--- config.mk ---
export PLATFORM = asap7
export DESIGN_NAME = uart_alu_sequencer
export DESIGN_NICKNAME = d
export VERILOG_FILES = /design/src/rtl/uart_alu_sequencer.sv
export SDC_FILE = /design/constraint.sdc
export NUM_CORES = 1
export LEC_CHECK = 0
export ABC_CLOCK_PERIOD_IN_PS = 250
export BUFFER_PORTS_ARGS = -buffer_cell BUFx2_ASAP7_75t_R
export CAP_MARGIN = 10
export CORE_MARGIN = 1
export CORE_UTILIZATION = 38
export CORNER = BC
export CTS_CLUSTER_DIAMETER = 5
export CTS_CLUSTER_SIZE = 14
export DETAILED_ROUTE_END_ITERATION = 16
export PLACE_DENSITY = 0.68
export RECOVER_POWER = 50
export SYNTH_ARGS = -nofsm -noshare
export SYNTH_HDL_FRONTEND = slang
export SYNTH_SLANG_ARGS = --single-unit
--- constraint.sdc ---
# times in ps, capacitances in fF
create_clock -name clk_i -period 250 [get_ports clk_i]
set_input_delay 50 -clock clk_i [delete_from_list [all_inputs] [get_ports clk_i]]
set_output_delay 50 -clock clk_i [all_outputs]
set_load 1 [all_outputs]
--- src/rtl/uart_alu_sequencer.sv ---
// uart_alu_sequencer
// Packet controller sitting between uart_rx/uart_tx and the shared ALU.
// It parses framed commands arriving on the RX byte stream, sequences
// multi-operand ALU operations, and streams the result (or an echo payload)
// back out on the TX byte stream.
//
// Frame layout: [opcode][reserved][len LSB][len MSB][payload len-4 bytes]
// Operands are little-endian words of DATA_W bits.
// Opcodes: 0xEC echo, 0xAD add, 0x8A mul. Anything else is drained and counted.
//
// Ports
//   clk_i, rst_ni             core clock, async active-low reset
//   rx_data_i/valid_i/ready_o byte stream from uart_rx
//   tx_data_o/valid_o/ready_i byte stream to uart_tx
//   alu_op_o/a_o/b_o          ALU request (op 00 add, 01 mul)
//   alu_valid_o/ready_i       ALU request handshake
//   alu_result_i/valid_i      ALU result, single-cycle valid pulse
//   busy_o                    high whenever a packet is in progress
//   err_count_o               saturating count of malformed/unknown packets
module uart_alu_sequencer #(
  parameter int DATA_W    = 32,
  parameter int LEN_W     = 16,
  parameter int ERR_CNT_W = 8
) (
  input  logic                 clk_i,
  input  logic                 rst_ni,
  input  logic [7:0]           rx_data_i,
  input  logic                 rx_valid_i,
  output logic                 rx_ready_o,
  output logic [7:0]           tx_data_o,
  output logic                 tx_valid_o,
  input  logic                 tx_ready_i,
  output logic [1:0]           alu_op_o,
  output logic [DATA_W-1:0]    alu_a_o,
  output logic [DATA_W-1:0]    alu_b_o,
  output logic                 alu_valid_o,
  input  logic                 alu_ready_i,
  input  logic [DATA_W-1:0]    alu_result_i,
  input  logic                 alu_result_valid_i,
  output logic                 busy_o,
  output logic [ERR_CNT_W-1:0] err_count_o
);

  localparam int BYTES = DATA_W / 8;
  localparam int IDX_W = (BYTES > 1) ? $clog2(BYTES) : 1;
  localparam logic [IDX_W-1:0] LAST_IDX = IDX_W'(BYTES - 1);
  localparam logic [7:0] OP_ECHO = 8'hEC;
  localparam logic [7:0] OP_ADD  = 8'hAD;
  localparam logic [7:0] OP_MUL  = 8'h8A;
  localparam logic [LEN_W-1:0] HDR_LEN   = LEN_W'(4);
  localparam logic [LEN_W-1:0] WORD_LEN  = LEN_W'(BYTES);
  localparam logic [LEN_W-1:0] ONE_LEFT  = LEN_W'(1);

  typedef enum logic [3:0] {
    S_IDLE,
    S_RSVD,
    S_LEN_LO,
    S_LEN_HI,
    S_ECHO,
    S_OPERAND,
    S_ALU_REQ,
    S_ALU_WAIT,
    S_TX_RESULT,
    S_DRAIN
  } state_e;

  state_e               state_q, state_d;
  logic [7:0]           opcode_q, opcode_d;
  logic [7:0]           len_lo_q, len_lo_d;
  logic [LEN_W-1:0]     cnt_q, cnt_d;
  logic [DATA_W-1:0]    word_q, word_d;
  logic [DATA_W-1:0]    acc_q, acc_d;
  logic [IDX_W-1:0]     byte_idx_q, byte_idx_d;
  logic                 first_q, first_d;
  logic [IDX_W-1:0]     tx_idx_q, tx_idx_d;
  logic [ERR_CNT_W-1:0] err_q, err_d;

  logic [LEN_W-1:0]     len_full;
  logic [LEN_W-1:0]     payload_len;
  logic                 is_alu_op;
  logic                 payload_aligned;
  logic [ERR_CNT_W-1:0] err_inc;
  logic [DATA_W+7:0]    shift_cat;
  logic [DATA_W-1:0]    word_shifted;

  // Length decode happens on the byte that carries len MSB, so the full
  // length is assembled combinationally from the incoming byte.
  assign len_full        = LEN_W'({rx_data_i, len_lo_q});
  assign payload_len     = len_full - HDR_LEN;
  assign is_alu_op       = (opcode_q == OP_ADD) || (opcode_q == OP_MUL);
  assign payload_aligned = ((payload_len % WORD_LEN) == '0);
  assign err_inc         = (err_q == '1) ? err_q : err_q + ERR_CNT_W'(1);

  // Little-endian assembly: each new byte enters at the top and the word
  // shifts down, so after BYTES bytes the first byte sits in bits [7:0].
  assign shift_cat    = {rx_data_i, word_q};
  assign word_shifted = shift_cat[DATA_W+7:8];

  assign busy_o      = (state_q != S_IDLE);
  assign err_count_o = err_q;

  // State register and datapath registers.
  always_ff @(posedge clk_i or negedge rst_ni) begin
    if (!rst_ni) begin
      state_q    <= S_IDLE;
      opcode_q   <= '0;
      len_lo_q   <= '0;
      cnt_q      <= '0;
      word_q     <= '0;
      acc_q      <= '0;
      byte_idx_q <= '0;
      first_q    <= 1'b0;
      tx_idx_q   <= '0;
      err_q      <= '0;
    end else begin
      state_q    <= state_d;
      opcode_q   <= opcode_d;
      len_lo_q   <= len_lo_d;
      cnt_q      <= cnt_d;
      word_q     <= word_d;
      acc_q      <= acc_d;
      byte_idx_q <= byte_idx_d;
      first_q    <= first_d;
      tx_idx_q   <= tx_idx_d;
      err_q      <= err_d;
    end
  end

  // Next-state and output logic. Outputs default to idle values; each state
  // only drives what it owns.
  always_comb begin
    state_d    = state_q;
    opcode_d   = opcode_q;
    len_lo_d   = len_lo_q;
    cnt_d      = cnt_q;
    word_d     = word_q;
    acc_d      = acc_q;
    byte_idx_d = byte_idx_q;
    first_d    = first_q;
    tx_idx_d   = tx_idx_q;
    err_d      = err_q;

    rx_ready_o  = 1'b0;
    tx_data_o   = '0;
    tx_valid_o  = 1'b0;
    alu_op_o    = 2'b00;
    alu_a_o     = '0;
    alu_b_o     = '0;
    alu_valid_o = 1'b0;

    case (state_q)
      S_IDLE: begin
        rx_ready_o = 1'b1;
        if (rx_valid_i) begin
          opcode_d = rx_data_i;
          state_d  = S_RSVD;
        end
      end

      S_RSVD: begin
        rx_ready_o = 1'b1;
        if (rx_valid_i) begin
          state_d = S_LEN_LO;
        end
      end

      S_LEN_LO: begin
        rx_ready_o = 1'b1;
        if (rx_valid_i) begin
          len_lo_d = rx_data_i;
          state_d  = S_LEN_HI;
        end
      end

      // A packet that leaves nothing to discard returns straight to IDLE,
      // so DRAIN never sits waiting on a zero byte count.
      S_LEN_HI: begin
        rx_ready_o = 1'b1;
        if (rx_valid_i) begin
          cnt_d      = payload_len;
          byte_idx_d = '0;
          first_d    = 1'b1;
          if (len_full < HDR_LEN) begin
            err_d   = err_inc;
            state_d = S_IDLE;
          end else if (opcode_q == OP_ECHO) begin
            state_d = (payload_len == '0) ? S_IDLE : S_ECHO;
          end else if (is_alu_op) begin
            if ((payload_len == '0) || !payload_aligned) begin
              err_d   = err_inc;
              state_d = (payload_len == '0) ? S_IDLE : S_DRAIN;
            end else begin
              state_d = S_OPERAND;
            end
          end else begin
            err_d   = err_inc;
            state_d = (payload_len == '0) ? S_IDLE : S_DRAIN;
          end
        end
      end

      // Cut-through: the RX handshake is joined directly to the TX one.
      S_ECHO: begin
        tx_data_o  = rx_data_i;
        tx_valid_o = rx_valid_i;
        rx_ready_o = tx_ready_i;
        if (rx_valid_i && tx_ready_i) begin
          cnt_d = cnt_q - ONE_LEFT;
          if (cnt_q == ONE_LEFT) begin
            state_d = S_IDLE;
          end
        end
      end

      S_OPERAND: begin
        rx_ready_o = 1'b1;
        if (rx_valid_i) begin
          word_d     = word_shifted;
          cnt_d      = cnt_q - ONE_LEFT;
          byte_idx_d = byte_idx_q + IDX_W'(1);
          if (byte_idx_q == LAST_IDX) begin
            byte_idx_d = '0;
            if (first_q) begin
              acc_d   = word_shifted;
              first_d = 1'b0;
              if (cnt_q == ONE_LEFT) begin
                tx_idx_d = '0;
                state_d  = S_TX_RESULT;
              end
            end else begin
              state_d = S_ALU_REQ;
            end
          end
        end
      end

      S_ALU_REQ: begin
        alu_valid_o = 1'b1;
        alu_a_o     = acc_q;
        alu_b_o     = word_q;
        alu_op_o    = (opcode_q == OP_MUL) ? 2'b01 : 2'b00;
        if (alu_ready_i) begin
          state_d = S_ALU_WAIT;
        end
      end

      S_ALU_WAIT: begin
        if (alu_result_valid_i) begin
          acc_d = alu_result_i;
          if (cnt_q == '0) begin
            tx_idx_d = '0;
            state_d  = S_TX_RESULT;
          end else begin
            state_d = S_OPERAND;
          end
        end
      end

      S_TX_RESULT: begin
        tx_valid_o = 1'b1;
        tx_data_o  = 8'(acc_q >> {tx_idx_q, 3'b000});
        if (tx_ready_i) begin
          if (tx_idx_q == LAST_IDX) begin
            state_d = S_IDLE;
          end else begin
            tx_idx_d = tx_idx_q + IDX_W'(1);
          end
        end
      end

      S_DRAIN: begin
        rx_ready_o = 1'b1;
        if (rx_valid_i) begin
          cnt_d = cnt_q - ONE_LEFT;
          if (cnt_q == ONE_LEFT) begin
            state_d = S_IDLE;
          end
        end
      end

      default: begin
        state_d = S_IDLE;
      end
    endcase
  end

endmodule

--- asap7_excerpts/config.mk ---
# Excerpt of asap7/config.mk
# A value set with ?= is a default, which the design's own settings replace.
export DONT_USE_CELLS          = *x1p*_ASAP7* *xp*_ASAP7*
export DONT_USE_CELLS          += SDF* ICG*
export MIN_ROUTING_LAYER       ?= M2
export MIN_CLK_ROUTING_LAYER   ?= M4
export MAX_ROUTING_LAYER       ?= M7
--- asap7_excerpts/tech.lef ---
# Excerpt of asap7/lef/asap7_tech_1x_201209.lef
LAYER M1
  TYPE ROUTING ;
  DIRECTION VERTICAL ;
  PITCH 0.036 ;
  WIDTH 0.018 ;
END M1
LAYER M2
  TYPE ROUTING ;
  DIRECTION HORIZONTAL ;
  WIDTH 0.018 ;
  PITCH 0.045 0.036 ;
END M2
LAYER M3
  TYPE ROUTING ;
  DIRECTION VERTICAL ;
  PITCH 0.036 ;
  WIDTH 0.018 ;
END M3
LAYER M4
  TYPE ROUTING ;
  DIRECTION HORIZONTAL ;
  PITCH 0.048 ;
  WIDTH 0.024 ;
END M4
LAYER M5
  TYPE ROUTING ;
  DIRECTION VERTICAL ;
  PITCH 0.048 ;
  WIDTH 0.024 ;
END M5
LAYER M6
  TYPE ROUTING ;
  DIRECTION HORIZONTAL ;
  PITCH 0.064 ;
  WIDTH 0.032 ;
END M6
LAYER M7
  TYPE ROUTING ;
  DIRECTION VERTICAL ;
  PITCH 0.064 ;
  WIDTH 0.032 ;
  TYPE ROUTING ;
  DIRECTION VERTICAL ;
END M7
# Excerpt of asap7/lef/asap7sc7p5t_28_R_1x_220121a.lef
SITE asap7sc7p5t
  CLASS CORE ;
  SIZE 0.054 BY 0.270 ;
END asap7sc7p5t
--- asap7_excerpts/setRC.tcl ---
# Excerpt of asap7/setRC.tcl
# Resistance in kohm and capacitance in fF, per um of wire. Final timing uses extracted values instead.
set_layer_rc -layer M2 -resistance 4.62311E-02 -capacitance 1.84542E-01
set_layer_rc -layer M3 -resistance 3.63251E-02 -capacitance 1.53955E-01
set_layer_rc -layer M4 -resistance 2.03083E-02 -capacitance 1.89434E-01
set_layer_rc -layer M5 -resistance 1.93005E-02 -capacitance 1.71593E-01
set_layer_rc -layer M6 -resistance 1.18619E-02 -capacitance 1.76146E-01
set_layer_rc -layer M7 -resistance 1.25311E-02 -capacitance 1.47030E-01
set_wire_rc -signal -resistance 3.23151E-02 -capacitance 1.73323E-01
set_wire_rc -clock -resistance 5.13971E-02 -capacitance 1.44549E-01
--- asap7_excerpts/cells.lib ---
/* An excerpt, not the whole library; the values are those that the flow read. It holds, for a
   selection of cell families, the type with the most instances after synthesis (run 1). It also
   covers part of the worst setup path after synthesis (run 1). Some of that path's arcs have their
   delay table, in full. Units and nominal conditions, the same in each file, are given once. Other
   cells, attributes and tables are omitted. */
/* asap7/lib/NLDM/asap7sc7p5t_AO_RVT_FF_nldm_211120.lib.gz */
library (asap7sc7p5t_AO_RVT_FF_nldm_211120) {
  delay_model : table_lookup;
  capacitive_load_unit (1,ff);
  leakage_power_unit : "1pW";
  time_unit : "1ps";
  voltage_unit : "1V";
  nom_temperature : 0;
  nom_voltage : 0.77;
  operating_conditions (PVT_0P77V_0C) {
    process : 1;
    temperature : 0;
    voltage : 0.77;
  }
  lu_table_template (delay_template_7x7_x1) {
    variable_1 : input_net_transition;
    variable_2 : total_output_net_capacitance;
  }
  cell (AO21x1_ASAP7_75t_R) {
    area : 0.08748;
    leakage_power () {
      value : 82.0151;
    }
    pin (Y) {
      direction : output;
      function : "(A1 * A2) + (B)";
    }
    pin (A1) {
      direction : input;
      capacitance : 0.620008;
      rise_capacitance : 0.620008;
      fall_capacitance : 0.611597;
    }
    pin (A2) {
      direction : input;
      capacitance : 0.634173;
      rise_capacitance : 0.634173;
      fall_capacitance : 0.634001;
    }
    pin (B) {
      direction : input;
      capacitance : 0.634463;
      rise_capacitance : 0.626818;
      fall_capacitance : 0.634463;
    }
  }
  cell (AOI211x1_ASAP7_75t_R) {
    area : 0.17496;
    pin (Y) {
      direction : output;
      function : "(!A1 * !B * !C) + (!A2 * !B * !C)";
      timing () {
        related_pin : "A2";
        timing_sense : negative_unate;
        timing_type : combinational;
        cell_rise (delay_template_7x7_x1) {
          index_1 ("5, 10, 20, 40, 80, 160, 320");
          index_2 ("0.72, 1.44, 2.88, 5.76, 11.52, 23.04, 46.08");
          values ( \
            "9.44511, 12.2701, 17.7861, 28.6861, 50.4146, 93.8245, 180.642", \
            "10.3902, 13.2441, 18.8018, 29.7402, 51.4834, 94.9089, 181.724", \
            "11.7207, 14.8588, 20.5633, 31.5111, 53.3311, 96.7907, 183.591", \
            "13.521, 17.0448, 23.4006, 34.9345, 56.7176, 100.23, 187", \
            "15.8484, 20.1585, 27.4563, 40.3349, 63.3713, 106.856, 193.761", \
            "18.3508, 23.9884, 33.197, 48.2242, 74.3334, 119.877, 207.376", \
            "20.6759, 28.0882, 40.0762, 59.1316, 89.8581, 141.57, 234.81" \
          );
        }
      }
    }
    pin (A1) {
      direction : input;
      capacitance : 0.91577;
      rise_capacitance : 0.9071;
      fall_capacitance : 0.91577;
    }
    pin (A2) {
      direction : input;
      capacitance : 0.997;
      rise_capacitance : 0.981187;
      fall_capacitance : 0.997;
    }
    pin (B) {
      direction : input;
      capacitance : 0.975073;
      rise_capacitance : 0.958762;
      fall_capacitance : 0.975073;
    }
    pin (C) {
      direction : input;
      capacitance : 1.05968;
      rise_capacitance : 1.05968;
      fall_capacitance : 1.05803;
    }
  }
}
/* asap7/lib/NLDM/asap7sc7p5t_SIMPLE_RVT_FF_nldm_211120.lib.gz */
library (asap7sc7p5t_SIMPLE_RVT_FF_nldm_250407) {
  lu_table_template (delay_template_7x7) {
    variable_1 : input_net_transition;
    variable_2 : total_output_net_capacitance;
  }
  cell (NAND2x1_ASAP7_75t_R) {
    area : 0.08748;
    cell_leakage_power : 73.0228;
    leakage_power () {
      value : 73.0228;
    }
    pin (Y) {
      direction : output;
      function : "(!A) + (!B)";
    }
    pin (A) {
      direction : input;
      capacitance : 1.07898;
      rise_capacitance : 1.07898;
      fall_capacitance : 1.04531;
    }
    pin (B) {
      direction : input;
      capacitance : 1.08055;
      rise_capacitance : 1.07894;
      fall_capacitance : 1.08055;
    }
  }
  cell (NOR2x1_ASAP7_75t_R) {
    area : 0.08748;
    cell_leakage_power : 45.8729;
    leakage_power () {
      value : 45.8729;
    }
    pin (Y) {
      direction : output;
      function : "(!A * !B)";
    }
    pin (A) {
      direction : input;
      capacitance : 1.08944;
      rise_capacitance : 1.05275;
      fall_capacitance : 1.08944;
    }
    pin (B) {
      direction : input;
      capacitance : 1.10419;
      rise_capacitance : 1.10419;
      fall_capacitance : 1.10223;
    }
  }
  cell (OR4x1_ASAP7_75t_R) {
    area : 0.10206;
    pin (Y) {
      direction : output;
      function : "(A) + (B) + (C) + (D)";
      timing () {
        related_pin : "B";
        timing_sense : positive_unate;
        timing_type : combinational;
        cell_fall (delay_template_7x7) {
          index_1 ("5, 10, 20, 40, 80, 160, 320");
          index_2 ("0.72, 1.44, 2.88, 5.76, 11.52, 23.04, 46.08");
          values ( \
            "23.7375, 26.6206, 31.3224, 39.2383, 53.3601, 80.29, 133.599", \
            "24.6858, 27.5613, 32.2623, 40.1823, 54.3012, 81.2437, 134.549", \
            "26.8262, 29.6945, 34.3977, 42.3257, 56.4516, 83.3903, 136.705", \
            "30.6761, 33.656, 38.4304, 46.4657, 60.6175, 87.5741, 140.866", \
            "36.7553, 39.7957, 44.6894, 52.8877, 67.3359, 94.4555, 147.783", \
            "47.0093, 50.2154, 55.2873, 63.6032, 78.1147, 105.36, 159.013", \
            "63.9752, 67.4709, 72.9623, 81.5975, 96.3486, 123.581, 177.147" \
          );
        }
      }
    }
    pin (A) {
      direction : input;
      capacitance : 0.65693;
      rise_capacitance : 0.65693;
      fall_capacitance : 0.65538;
    }
    pin (B) {
      direction : input;
      capacitance : 0.613645;
      rise_capacitance : 0.602144;
      fall_capacitance : 0.613645;
    }
    pin (C) {
      direction : input;
      capacitance : 0.612334;
      rise_capacitance : 0.599666;
      fall_capacitance : 0.612334;
    }
    pin (D) {
      direction : input;
      capacitance : 0.630443;
      rise_capacitance : 0.61667;
      fall_capacitance : 0.630443;
    }
  }
}
/* asap7/lib/NLDM/asap7sc7p5t_SEQ_RVT_FF_nldm_220123.lib */
library (asap7sc7p5t_SEQ_RVT_FF_nldm_220123) {
  cell (DFFASRHQNx1_ASAP7_75t_R) {
    area : 0.37908;
    leakage_power () {
      value : 190.671;
    }
    pin (QN) {
      direction : output;
      function : "IQN";
    }
    pin (CLK) {
      direction : input;
      capacitance : 0.503152;
      rise_capacitance : 0.503152;
      fall_capacitance : 0.502958;
    }
    pin (D) {
      direction : input;
      capacitance : 0.623429;
      rise_capacitance : 0.623429;
      fall_capacitance : 0.620511;
    }
    pin (RESETN) {
      direction : input;
      capacitance : 0.802909;
      rise_capacitance : 0.802909;
      fall_capacitance : 0.800303;
    }
    pin (SETN) {
      direction : input;
      capacitance : 1.16446;
      rise_capacitance : 1.16211;
      fall_capacitance : 1.16446;
    }
    ff (IQN,IQNN) {
      clear : "!SETN";
      clocked_on : "CLK";
      next_state : "!D";
      preset : "!RESETN";
    }
  }
}
Cells and area after synthesis (run 1), for the excerpt's cell types --
Instances and area:
- DFFASRHQNx1 | count 113, area of all instances 42.836 um^2
- NOR2x1 | count 86, area of all instances 7.523 um^2
- AO21x1 | count 64, area of all instances 5.599 um^2
- NAND2x1 | count 57, area of all instances 4.986 um^2
- OR4x1 | count 13, area of all instances 1.327 um^2
- AOI211x1 | count 3, area of all instances 0.525 um^2
- other types (36) | count 461, area of all instances 45.023 um^2
- all cells | count 797, area of all instances 107.819 um^2

Cell delays on the worst setup path before layout (run 1) --
Ideal clock, no wire load.
Launch: path type input -> register, arrival at the input port 50.0 ps
Arcs:
- BUFx6f | timing arc A to Y, edge in and out fall to fall, slew at the input 0.0 ps, output load 7.50 fF, arc delay 12.4 ps, arrival at the output 62.4 ps
- OR4x1 | timing arc B to Y, edge in and out fall to fall, slew at the input 9.7 ps, output load 0.61 fF, arc delay 24.2 ps, arrival at the output 86.6 ps
- OR3x1 | timing arc B to Y, edge in and out fall to fall, slew at the input 9.4 ps, output load 0.56 fF, arc delay 19.6 ps, arrival at the output 106.2 ps
- OR5x1 | timing arc E to Y, edge in and out fall to fall, slew at the input 7.9 ps, output load 0.56 fF, arc delay 31.3 ps, arrival at the output 137.5 ps
- OR5x1 | timing arc E to Y, edge in and out fall to fall, slew at the input 10.5 ps, output load 1.33 fF, arc delay 35.1 ps, arrival at the output 172.6 ps
- BUFx6f | timing arc A to Y, edge in and out fall to fall, slew at the input 14.7 ps, output load 5.44 fF, arc delay 16.3 ps, arrival at the output 188.9 ps
- AOI211x1 | timing arc A2 to Y, edge in and out fall to rise, slew at the input 8.2 ps, output load 1.68 fF, arc delay 13.8 ps, arrival at the output 202.7 ps
- XNOR2x1 | timing arc B to Y, edge in and out rise to rise, slew at the input 26.5 ps, output load 0.62 fF, arc delay 17.6 ps, arrival at the output 220.3 ps
At the end point: arrival 220.3 ps, required time 234.5 ps, setup slack 14.2 ps

==> results.py, run 1 <==
metrics = {
    "setup_path": {
        "crit_family": "buffers and inverters",
        "crit_fanout": 10,
        "cp-end-kind": "primary output",
        "crit_buf_inv": 4,
        "critPathSlowestCell": "DFFASRHQNx1",
        "crit_chain": "BUFx3, BUFx6f, AND4x1, BUFx6f, OA21x2, AO21x1, BUFx3",
        "r2r_slack_ps": 2,
        "critPathKind": "reg2out",
        "r2r_cells": 8,
        "startpoint": "state_q[2]",
        "worstReg2RegEnd": "acc_q[29]",
        "startpoint_type": "flop",
        "worstPathArrival_ps": 228,
        "cp.depth": 7,
        "r2r-start": "state_q[1]",
        "endpoint": "tx_data_o[5]",
        "slowest_delay_ps": 46,
        "required_ps": 200,
    },
    "routing": {
        "wl_m3_mm": 1.42,
        "routed_via_density": 7.33,
        "ant_nets": 0,
        "finalWirelength_mm": 2.86,
        "wl_m2_mm": 1.05,
        "drt-pass1-iter-count": 4,
        "routedWlPerCell_um": 2.36,
        "wl_m4_um": 294,
        "drc": 0,
        "num_vias": 8903,
        "drt_iter0_drc": 277,
    },
    "timing": {
        "tightest_slew_ps": 132,
        "slew_violations": 0,
        "skew_ps": 4.10,
        "min_period_ps": 278,
        "grt_setup_unrepaired": "true",
        "hold_viol_final": 0,
        "timing.final.crit_share_pct": 111,
        "maxSlewHeadroom_pct": 58.8,
        "fmax_mhz": 3600,
        "setup_viol": 77,
        "worst_slack_ps": -27.8,
    },
    "place": {
        "place.detailed.hpwl_mm": 2.11,
        "portBuffers": 130,
        "dp.cells": 1153,
        "gp_congestion": 0.576,
    },
    "global_route": {
        "use_m4_pct": 2.45,
        "grt.m2_usage_pct": 23.1,
        "grt_first_pass_wirelength_mm": 4.38,
        "grt-ovfl-total": 0,
        "m3_usage_pct": 19.0,
        "grt_max_degree": 37,
        "grt_pass1_vias": 7887,
        "grt_usage_pct": 9.68,
        "busiest_layer": "M2",
    },
    "clock_tree": {
        "cts-buffers-inserted": 17,
        "cts_buffer_depth": 2,
        "cts_tree": "built",
        "cts_sinks": 113,
        "cts_max_level": 4,
        "cts.clk_slew.worst_paths_ps": 14,
        "ctsHoldBuffers": 0,
        "insertion_delay_ps": 63,
        "clockRootBuffer": "BUFx4",
    },
    "floorplanning": {
        "rows": 62,
        "coreArea_um2": 281,
        "dieArea_um2": 355,
        "die_h_um": 18.8,
        "initial_core_util_pct": 38.4,
        "die_w_um": 18.8,
        "io_pins": 132,
    },
    "pwr": {
        "p_sw_uw": 469,
        "pwr-share-comb_pct": 11.6,
        "leakage_uw": 0.0985,
        "swShare_pct": 29.6,
        "p_int_uw": 1120,
        "clkPwrFrac_pct": 49.7,
        "power.total_uw": 1590,
        "powerDensity_nw_per_um2": 11300,
        "peakVddDrop_v": 0.00531,
        "p_seq_share_pct": 38.7,
    },
    "final_layout": {
        "antenna_cells": 0,
        "final_cell_mix": "DFFASRHQNx1 (113), TIEHIx1 (113), BUFx3 (107)",
        "drive_above_1_share_pct": 40.5,
        "final-seq-area_um2": 42.8,
        "final_cells": 1215,
        "areaGrowthSynthToFinish_pct": 30.5,
        "finalNetCount": 1124,
        "nFillCells": 1431,
        "multi_input_area_um2": 60.4,
    },
    "yosys": {
        "synth.avg_cell_area_um2": 0.135,
        "syn-instance-count": 797,
        "ys_seq_area_share_pct": 39.7,
        "ys_seq_elements": 113,
        "postSynth.asyncResetShare_pct": 100,
        "synthFlopType": "DFFASRHQNx1",
        "syn_area_um2": 108,
        "synthDistinctLibCells": 42,
        "yosys_warnings": 1,
    },
    "run_status": {
        "status": "finished, violations left",
        "failed_checks": "setup timing",
    },
    "worst_hold_path": {
        "hold_path.class": "in2async",
    },
    "job": {
        "cap_violations": 0,
    },
}
==> registers in the layout, summed over array words and instances (netlist names) <==
register,count
state_q,4
first_q,1
tx_idx_q,2
err_count_o,8
acc_q,32
byte_idx_q,2
len_lo_q,8
word_q,32
cnt_q,16
opcode_q,8
==> timing repair <==
| action | CTS | global route |
|---|---|---|
| gates resized for setup | 135 | 37 |
| gates cloned | 5 | 1 |
| setup endpoints to repair | 76 | 97 |
| pin swaps | 4 | 1 |
| setup buffers | 18 | 6 |
==> cells in the mapped netlist (4+ instances only) <==
library cell | n | area (µm²)
INVx1 | 50 | 2.19
AND4x1 | 15 | 1.53
XNOR2x2 | 6 | 0.962
XNOR2x1 | 7 | 1.22
BUFx2 | 56 | 4.08
OR3x1 | 11 | 0.962
OA211x2 | 47 | 5.48
AO22x1 | 6 | 0.787
AO21x2 | 6 | 0.612
OR2x2 | 14 | 1.22
AOI22x1 | 4 | 0.583
BUFx6f | 4 | 0.583
DFFASRHQNx1 | 113 | 42.8
NOR2x1 | 86 | 7.52
AND5x1 | 6 | 0.700
OR4x1 | 13 | 1.33
OA21x2 | 31 | 3.16
NAND2x1 | 57 | 4.99
BUFx3 | 6 | 0.525
AND2x2 | 32 | 2.80
OR5x1 | 7 | 0.816
AOI21x1 | 60 | 7.00
OAI21x1 | 15 | 1.75
AND3x1 | 51 | 4.46
AO32x1 | 5 | 0.583
AO21x1 | 64 | 5.60
==> worst min path at each step <==
| stage | startpoint | endpoint | slack, ps | cells past startpoint |
|---|---|---|---|---|
| floorplan | rst_ni | acc_q[0] | 33 | 0 |
| global route | rst_ni | word_q[3] | 7 | 1 |
| CTS | rx_data_i[2] | word_q[26] | 7 | 2 |
| global placement | acc_q[21] | acc_q[21] | 39 | 1 |
| finish | rst_ni | word_q[3] | 4 | 1 |
| detailed placement | acc_q[31] | acc_q[31] | 39 | 1 |
==> layer usage <==
layer,vias to the layer above,part of all wire (%)
M7,-,0
M6,0,0
M5,0,3.5
M4,121,10
M3,670,50
M2,4899,37
M1,3213,-
==> cell type report <==
cell class,instances,share of cell area [%]
repair buffers,217,15.2
tie cells,114,3.54
clock buffers,19,2.61
clock inverters,13,1.02
well taps,124,2.57
flip-flops and latches,113,30.4
multi-input cells,563,43.0
inverters,52,1.70
==> worst register-to-register path, stage by stage (launching register included) <==
cell	delay, ps
DFFASRHQNx1	47
BUFx3	19
BUFx3	18
AND5x1	32
AO21x2	17
NOR3x1	9
BUFx5	25
OA211x2	57
AOI21x1	10
==> power groups by stage <==
stage | logic [µW] | registers [µW] | clock network (µW)
floorplan | 117 | 624 | 0
global placement | 181 | 626 | 0
detailed placement | 182 | 626 | 0
CTS | 184 | 614 | 794
global route | 193 | 615 | 816
finish | 184 | 614 | 788
==> logic make-up (layout without fill, tap and decap cells) <==
family | Yosys count | in the layout | synth area share [%]
flops | 113 | 113 | 39.7
compound gates | 246 | 246 | 24.9
simple gates | 303 | 303 | 26.0
buf+inv | 119 | 301 | 7.06
xor+xnor | 14 | 14 | 2.18
other cells | 2 | 114 | 0.0811
==> metrics by stage <==
stage	cell area (µm²)	setup TNS [ps]	util, %	setup slack [ps]	hold WS, ps
after floorplan	113	0	-	14.2	33.1
after global placement	126	0	45.0	3.20	39.2
after detailed placement	126	0	45.0	1.35	39.3
after CTS	138	-1608	49.2	-24.8	6.94
after global routing	141	-2241	50.1	-34.5	7.10
final	141	-1765	50.1	-27.8	4.09
Note: power is estimated with default switching activity, not from simulation.
==> inputs of run 2 (changes only) <==
==> constraint.sdc (replaced) <==
# times in ps, capacitances in fF
create_clock -name clk_i -period 250 [get_ports clk_i]
set_input_delay 50 -clock clk_i [delete_from_list [all_inputs] [get_ports clk_i]]
set_output_delay 50 -clock clk_i [all_outputs]
set_load 2 [all_outputs]
==> run 2 against run 1 <==
Effect of this change: the run still ends with setup timing unresolved; die area did not move; hold slack improved by 4.9 ps; count of clock-buffer cells in the layout fell by 1; cell count fell by 0.25%; non-clock buffer count fell by 6; sequential share of layout area rose by 0.24 points; wire length rose by 2.0%; clock power fell by 2%; worst setup slack got worse by 2.3 ps; core utilization fell by 0.39 points; critical path type unchanged.
==> results.py, run 2 (synthesis gave the netlist of run 1 again) <==
metrics = {
    "pwr": {
        "power.total_uw": 1580,
        "clkPwrFrac_pct": 49.1,
        "leakage_uw": 0.0981,
        "p_seq_share_pct": 39.0,
        "p_int_uw": 1100,
        "pwr-share-comb_pct": 11.9,
        "swShare_pct": 29.8,
        "peakVddDrop_v": 0.00478,
        "powerDensity_nw_per_um2": 11300,
        "p_sw_uw": 470,
    },
    "setup_path": {
        "required_ps": 200,
        "crit_chain": "BUFx6f, OR4x2, BUFx6f, BUFx12f, NOR2x1, BUFx3",
        "cp-end-kind": "primary output",
        "critPathSlowestCell": "DFFASRHQNx1",
        "r2r_slack_ps": -7,
        "startpoint_type": "flop",
        "startpoint": "state_q[2]",
        "worstReg2RegEnd": "state_q[0]",
        "r2r-start": "state_q[2]",
        "crit_fanout": 13,
        "crit_top_cell": "BUFx6f",
        "critPathKind": "reg2out",
        "r2r_cells": 10,
        "slowest_delay_ps": 46,
        "endpoint": "alu_a_o[8]",
        "cp.depth": 6,
        "worstPathArrival_ps": 230,
        "crit_buf_inv": 4,
        "crit_family": "buffers and inverters",
    },
    "final_layout": {
        "largestRegisters": "acc_q x32, word_q x32, cnt_q x16",
        "areaGrowthSynthToFinish_pct": 29.5,
        "finalNetCount": 1121,
        "final_cell_mix": "DFFASRHQNx1 (113), TIEHIx1 (113), BUFx3 (108)",
        "stdcell_area_um2": 140,
        "antenna_cells": 0,
        "drive_above_1_share_pct": 39.0,
    },
    "worst_hold_path": {
        "hold_path.class": "in2async",
    },
    "run_status": {
        "status": "finished, violations left",
        "failed_checks": "setup timing",
    },
    "timing": {
        "setup_viol": 79,
        "hold_viol_final": 0,
        "worst_slack_ps": -30.2,
        "min_period_ps": 280,
        "slew_violations": 0,
        "fmax_mhz": 3570,
        "maxSlewHeadroom_pct": 18.1,
        "skew_ps": 4.21,
        "timing.final.crit_share_pct": 112,
        "tightest_slew_ps": 262,
        "grt_setup_unrepaired": "true",
    },
    "global_route": {
        "grt_usage_pct": 9.76,
        "grt_pass1_vias": 7915,
        "grt-ovfl-total": 0,
        "grt_first_pass_wirelength_mm": 4.40,
        "grt_max_degree": 62,
    },
    "clock_tree": {
        "insertion_delay_ps": 63,
        "cts_max_level": 4,
        "cts-buffers-inserted": 17,
        "cts_buffer_depth": 2,
        "clockRootBuffer": "BUFx4",
        "cts.clk_slew.worst_paths_ps": 11,
        "cts_sinks": 113,
        "cts_tree": "built",
    },
    "routing": {
        "drc": 0,
        "wl_m4_um": 336,
        "drt_iter0_drc": 219,
        "drt-pass1-iter-count": 4,
        "finalWirelength_mm": 2.92,
        "num_vias": 8916,
        "wl_m3_mm": 1.45,
        "routed_via_density": 7.36,
        "routedWlPerCell_um": 2.41,
        "ant_nets": 0,
        "wl_m2_mm": 1.04,
    },
    "floorplanning": {
        "die_w_um": 18.8,
        "coreArea_um2": 281,
        "dieArea_um2": 355,
        "die_h_um": 18.8,
        "rows": 62,
        "initial_core_util_pct": 38.4,
        "io_pins": 132,
    },
    "place": {
        "dpl_cell_area_um2": 126,
        "portBuffers": 130,
        "place.detailed.hpwl_mm": 2.06,
        "place_ws_ps": 1.80,
        "gp_congestion": 0.576,
    },
    "job": {
        "cap_violations": 0,
    },
}
[run 2: metrics by stage]
stage               utilization [%]  hold WS [ps]  cells  TNS [ps]
floorplan                         -          33.1    909         0
global placement               44.7          39.2   1147         0
detailed placement             44.7          39.5   1147         0
CTS                            48.3          10.4   1200     -1941
global route                   49.7          6.37   1212     -2343
finish                         49.7          8.98   1212     -1858
[run 2: area by class of cell]
class                           count  area [µm²]
Clock buffer                       18        3.54
Clock inverter                     14        1.47
Fill cell                        1448         142
Inverter                           52        2.45
Multi-Input combinational cell    564        59.4
Sequential cell                   113        42.8
Tap cell                          124        3.62
Tie cell                          114        4.99
Timing Repair Buffer              211        21.1
Timing Repair inverter              2       0.233
[run 2: routing by layer]
metal  up-vias  global-route usage, %  share of wire [%]
M1        3209                      -                  -
M2        4911                   22.8                 36
M3         686                   19.4                 50
M4         110                   2.84                 12
M5           0                   2.64                3.0
M6           0                      0                  0
M7           -                      0                  0
[run 2: repair_timing]
| action | in CTS | in global routing |
|---|---|---|
| resized for setup | 102 | 86 |
| pin swaps | 13 | 21 |
| hold buffers | 2 | 0 |
| setup buffers | 12 | 8 |
| endpoints found under the hold margin | 5 | 0 |
| endpoints found under the setup margin | 76 | 95 |
| cloned | 7 | 5 |
[run 2: power by group through the flow]
stage          clock [µW]  combinational, µW  sequential [µW]
2_1_floorplan           0                119              624
3_5_place_dp            0                184              625
5_1_grt               801                196              616
4_1_cts               776                187              613
3_3_place_gp            0                183              625
6_report              774                187              614
[run 2: worst register-to-register path, stage delays in order (launching register included)]
cell,delay (ps)
DFFASRHQNx1,46
BUFx6f,18
OR4x2,36
BUFx12f,20
INVx8,13
BUFx6f,14
BUFx6f,11
AO32x1,23
NOR3x1,23
NAND2x1,21
OA21x2,19
[run 2: worst min path at each step]
stage	end	slack [ps]	cells past startpoint
detailed placement	acc_q[29]	40	1
global route	word_q[2]	6	3
CTS	word_q[26]	10	2
global placement	acc_q[21]	39	1
finish	word_q[2]	9	3
floorplan	acc_q[0]	33	0
==> inputs of run 3 (changes only) <==
--- a/config.mk
+++ b/config.mk
@@ -15,7 +15,6 @@
 export CTS_CLUSTER_SIZE = 14
 export DETAILED_ROUTE_END_ITERATION = 16
 export PLACE_DENSITY = 0.68
-export RECOVER_POWER = 50
 export SYNTH_ARGS = -nofsm -noshare
 export SYNTH_HDL_FRONTEND = slang
 export SYNTH_SLANG_ARGS = --single-unit
==> run 3 against run 2 <==
Effect of this change: cell count is the same; clock power is essentially flat; hold slack gained 2.8 ps; maximum frequency grew 0.16%; the run still ends with setup timing unresolved; die area is the same; flip-flop and latch count is the same; sequential power is essentially flat.
==> results.py, run 3 (synthesis gave the netlist of run 1 again) <==
metrics = {
    "timing": {
        "worst_slack_ps": -29.7,
        "skew_ps": 4.25,
        "fmax_mhz": 3580,
        "setup_viol": 79,
        "grt_setup_unrepaired": "true",
        "slew_violations": 0,
        "whs_ps": 11.8,
        "timing.final.crit_share_pct": 112,
        "hold_viol_final": 0,
        "min_period_ps": 280,
        "maxSlewHeadroom_pct": 46.0,
        "tightest_slew_ps": 173,
    },
    "setup_path": {
        "crit_top_cell": "BUFx6f",
        "critPathSlowestCell": "DFFASRHQNx1",
        "crit_buf_inv": 4,
        "required_ps": 200,
        "startpoint": "state_q[2]",
        "startpoint_type": "flop",
        "crit_family": "buffers and inverters",
        "slowest_delay_ps": 46,
        "worstPathArrival_ps": 230,
        "cp-end-kind": "primary output",
        "critPathKind": "reg2out",
        "crit_fanout": 13,
        "crit_chain": "BUFx6f, OR4x2, BUFx6f, BUFx12f, NOR2x1, BUFx3",
        "r2r-start": "state_q[2]",
    },
    "routing": {
        "wl_m2_mm": 1.03,
        "num_vias": 8930,
        "drt-pass1-iter-count": 4,
        "routed_via_density": 7.37,
        "wl_m4_um": 339,
        "routedWlPerCell_um": 2.41,
        "drc": 0,
        "finalWirelength_mm": 2.92,
        "wl_m3_mm": 1.46,
        "ant_nets": 0,
        "drt_iter0_drc": 237,
    },
    "pwr": {
        "p_int_uw": 1100,
        "powerDensity_nw_per_um2": 11300,
        "p_seq_share_pct": 38.9,
        "swShare_pct": 29.9,
        "leakage_uw": 0.0982,
        "peakVddDrop_v": 0.00477,
        "pwr-share-comb_pct": 11.9,
        "power.total_uw": 1580,
        "p_sw_uw": 470,
        "clkPwrFrac_pct": 49.2,
    },
    "clock_tree": {
        "cts_tree": "built",
        "cts_buffer_depth": 2,
        "cts-buffers-inserted": 17,
        "cts_sinks": 113,
        "cts.clk_slew.worst_paths_ps": 12,
        "cts_max_level": 4,
        "clockRootBuffer": "BUFx4",
        "insertion_delay_ps": 63,
    },
    "global_route": {
        "grt_pass1_vias": 7915,
        "grt_usage_pct": 9.76,
        "grt_max_degree": 62,
        "grt-ovfl-total": 0,
        "grt_first_pass_wirelength_mm": 4.40,
    },
    "run_status": {
        "status": "finished, violations left",
        "failed_checks": "setup timing",
    },
    "final_layout": {
        "largestRegisters": "acc_q x32, word_q x32, cnt_q x16",
        "final_cells": 1212,
        "finalNetCount": 1121,
        "final_cell_mix": "DFFASRHQNx1 (113), TIEHIx1 (113), BUFx3 (108)",
        "areaGrowthSynthToFinish_pct": 29.6,
        "drive_above_1_share_pct": 39.0,
        "antenna_cells": 0,
        "stdcell_area_um2": 140,
    },
    "floorplanning": {
        "coreArea_um2": 281,
        "die_w_um": 18.8,
        "io_pins": 132,
        "die_h_um": 18.8,
        "rows": 62,
        "dieArea_um2": 355,
        "initial_core_util_pct": 38.4,
    },
    "place": {
        "gp_congestion": 0.576,
        "dp.cells": 1147,
        "portBuffers": 130,
        "dpl_cell_area_um2": 126,
        "place.detailed.hpwl_mm": 2.06,
    },
    "job": {
        "cap_violations": 0,
    },
    "worst_hold_path": {
        "hold_path.class": "in2async",
    },
}
## run 3: changes by cell type in the layout (fill, tap and decap cells not counted)
cell,before,now
BUFx2,61,59
BUFx6f,31,33
## run 3: power groups by stage
| stage | registers [µW] | logic [µW] | clock network (µW) |
|---|---|---|---|
| 2_1_floorplan | 624 | 119 | 0 |
| 4_1_cts | 613 | 187 | 776 |
| 5_1_grt | 614 | 197 | 801 |
| 3_3_place_gp | 625 | 183 | 0 |
| 3_5_place_dp | 625 | 184 | 0 |
| 6_report | 613 | 188 | 774 |
## run 3: area by class of cell
| class | instances | area [µm²] |
|---|---|---|
| fill | 1446 | 141 |
| multi-input combinational | 564 | 59.4 |
| sequential | 113 | 42.8 |
| timing repair buffer | 211 | 21.2 |
| tie | 114 | 4.99 |
| tap | 124 | 3.62 |
| clock buffer | 18 | 3.54 |
| inverter | 52 | 2.45 |
| clock inverter | 14 | 1.47 |
| timing repair inverter | 2 | 0.233 |
## run 3: worst paths after layout
check                               to  slack, ps  cells after the start
hold reg to reg              acc_q[29]         40                      1
hold / removal               word_q[2]         12                      3
max in group asynchronous   state_q[1]        174                      3
setup reg to reg            state_q[0]         -7                     10
min in group clk_i         opcode_q[2]         13                      2
setup / recovery            alu_a_o[8]        -30                      6
## run 3: stage by stage
step	util (%)	setup WS, ps	TNS [ps]
2_1_floorplan	-	14.2	0
4_1_cts	48.3	-29.6	-1941
5_1_grt	49.7	-34.5	-2343
3_5_place_dp	44.7	1.80	0
6_report	49.7	-29.7	-1865
3_3_place_gp	44.7	2.38	0
## run 3: tightest hold or removal path: stages
cell and delay (ps):
BUFx2 10, BUFx2 16, BUFx2 20
## run 3: layer usage
metal  global-route usage, %  vias up  share of wire, %
M7                         0        -                 0
M6                         0        0                 0
M1                         -     3210                 -
M5                      2.64        0               3.1
M3                      19.4      705                50
M4                      2.84      118                12
M2                      22.8     4897                35
## run 3: repair_timing
| item | in CTS | in global routing |
|---|---|---|
| setup buffers | 12 | 8 |
| endpoints found under the setup margin | 76 | 95 |
| hold buffers | 2 | 0 |
| cloned | 7 | 5 |
| hold endpoints to repair | 5 | 0 |
| pin swaps | 13 | 21 |
| gates resized for setup | 102 | 86 |
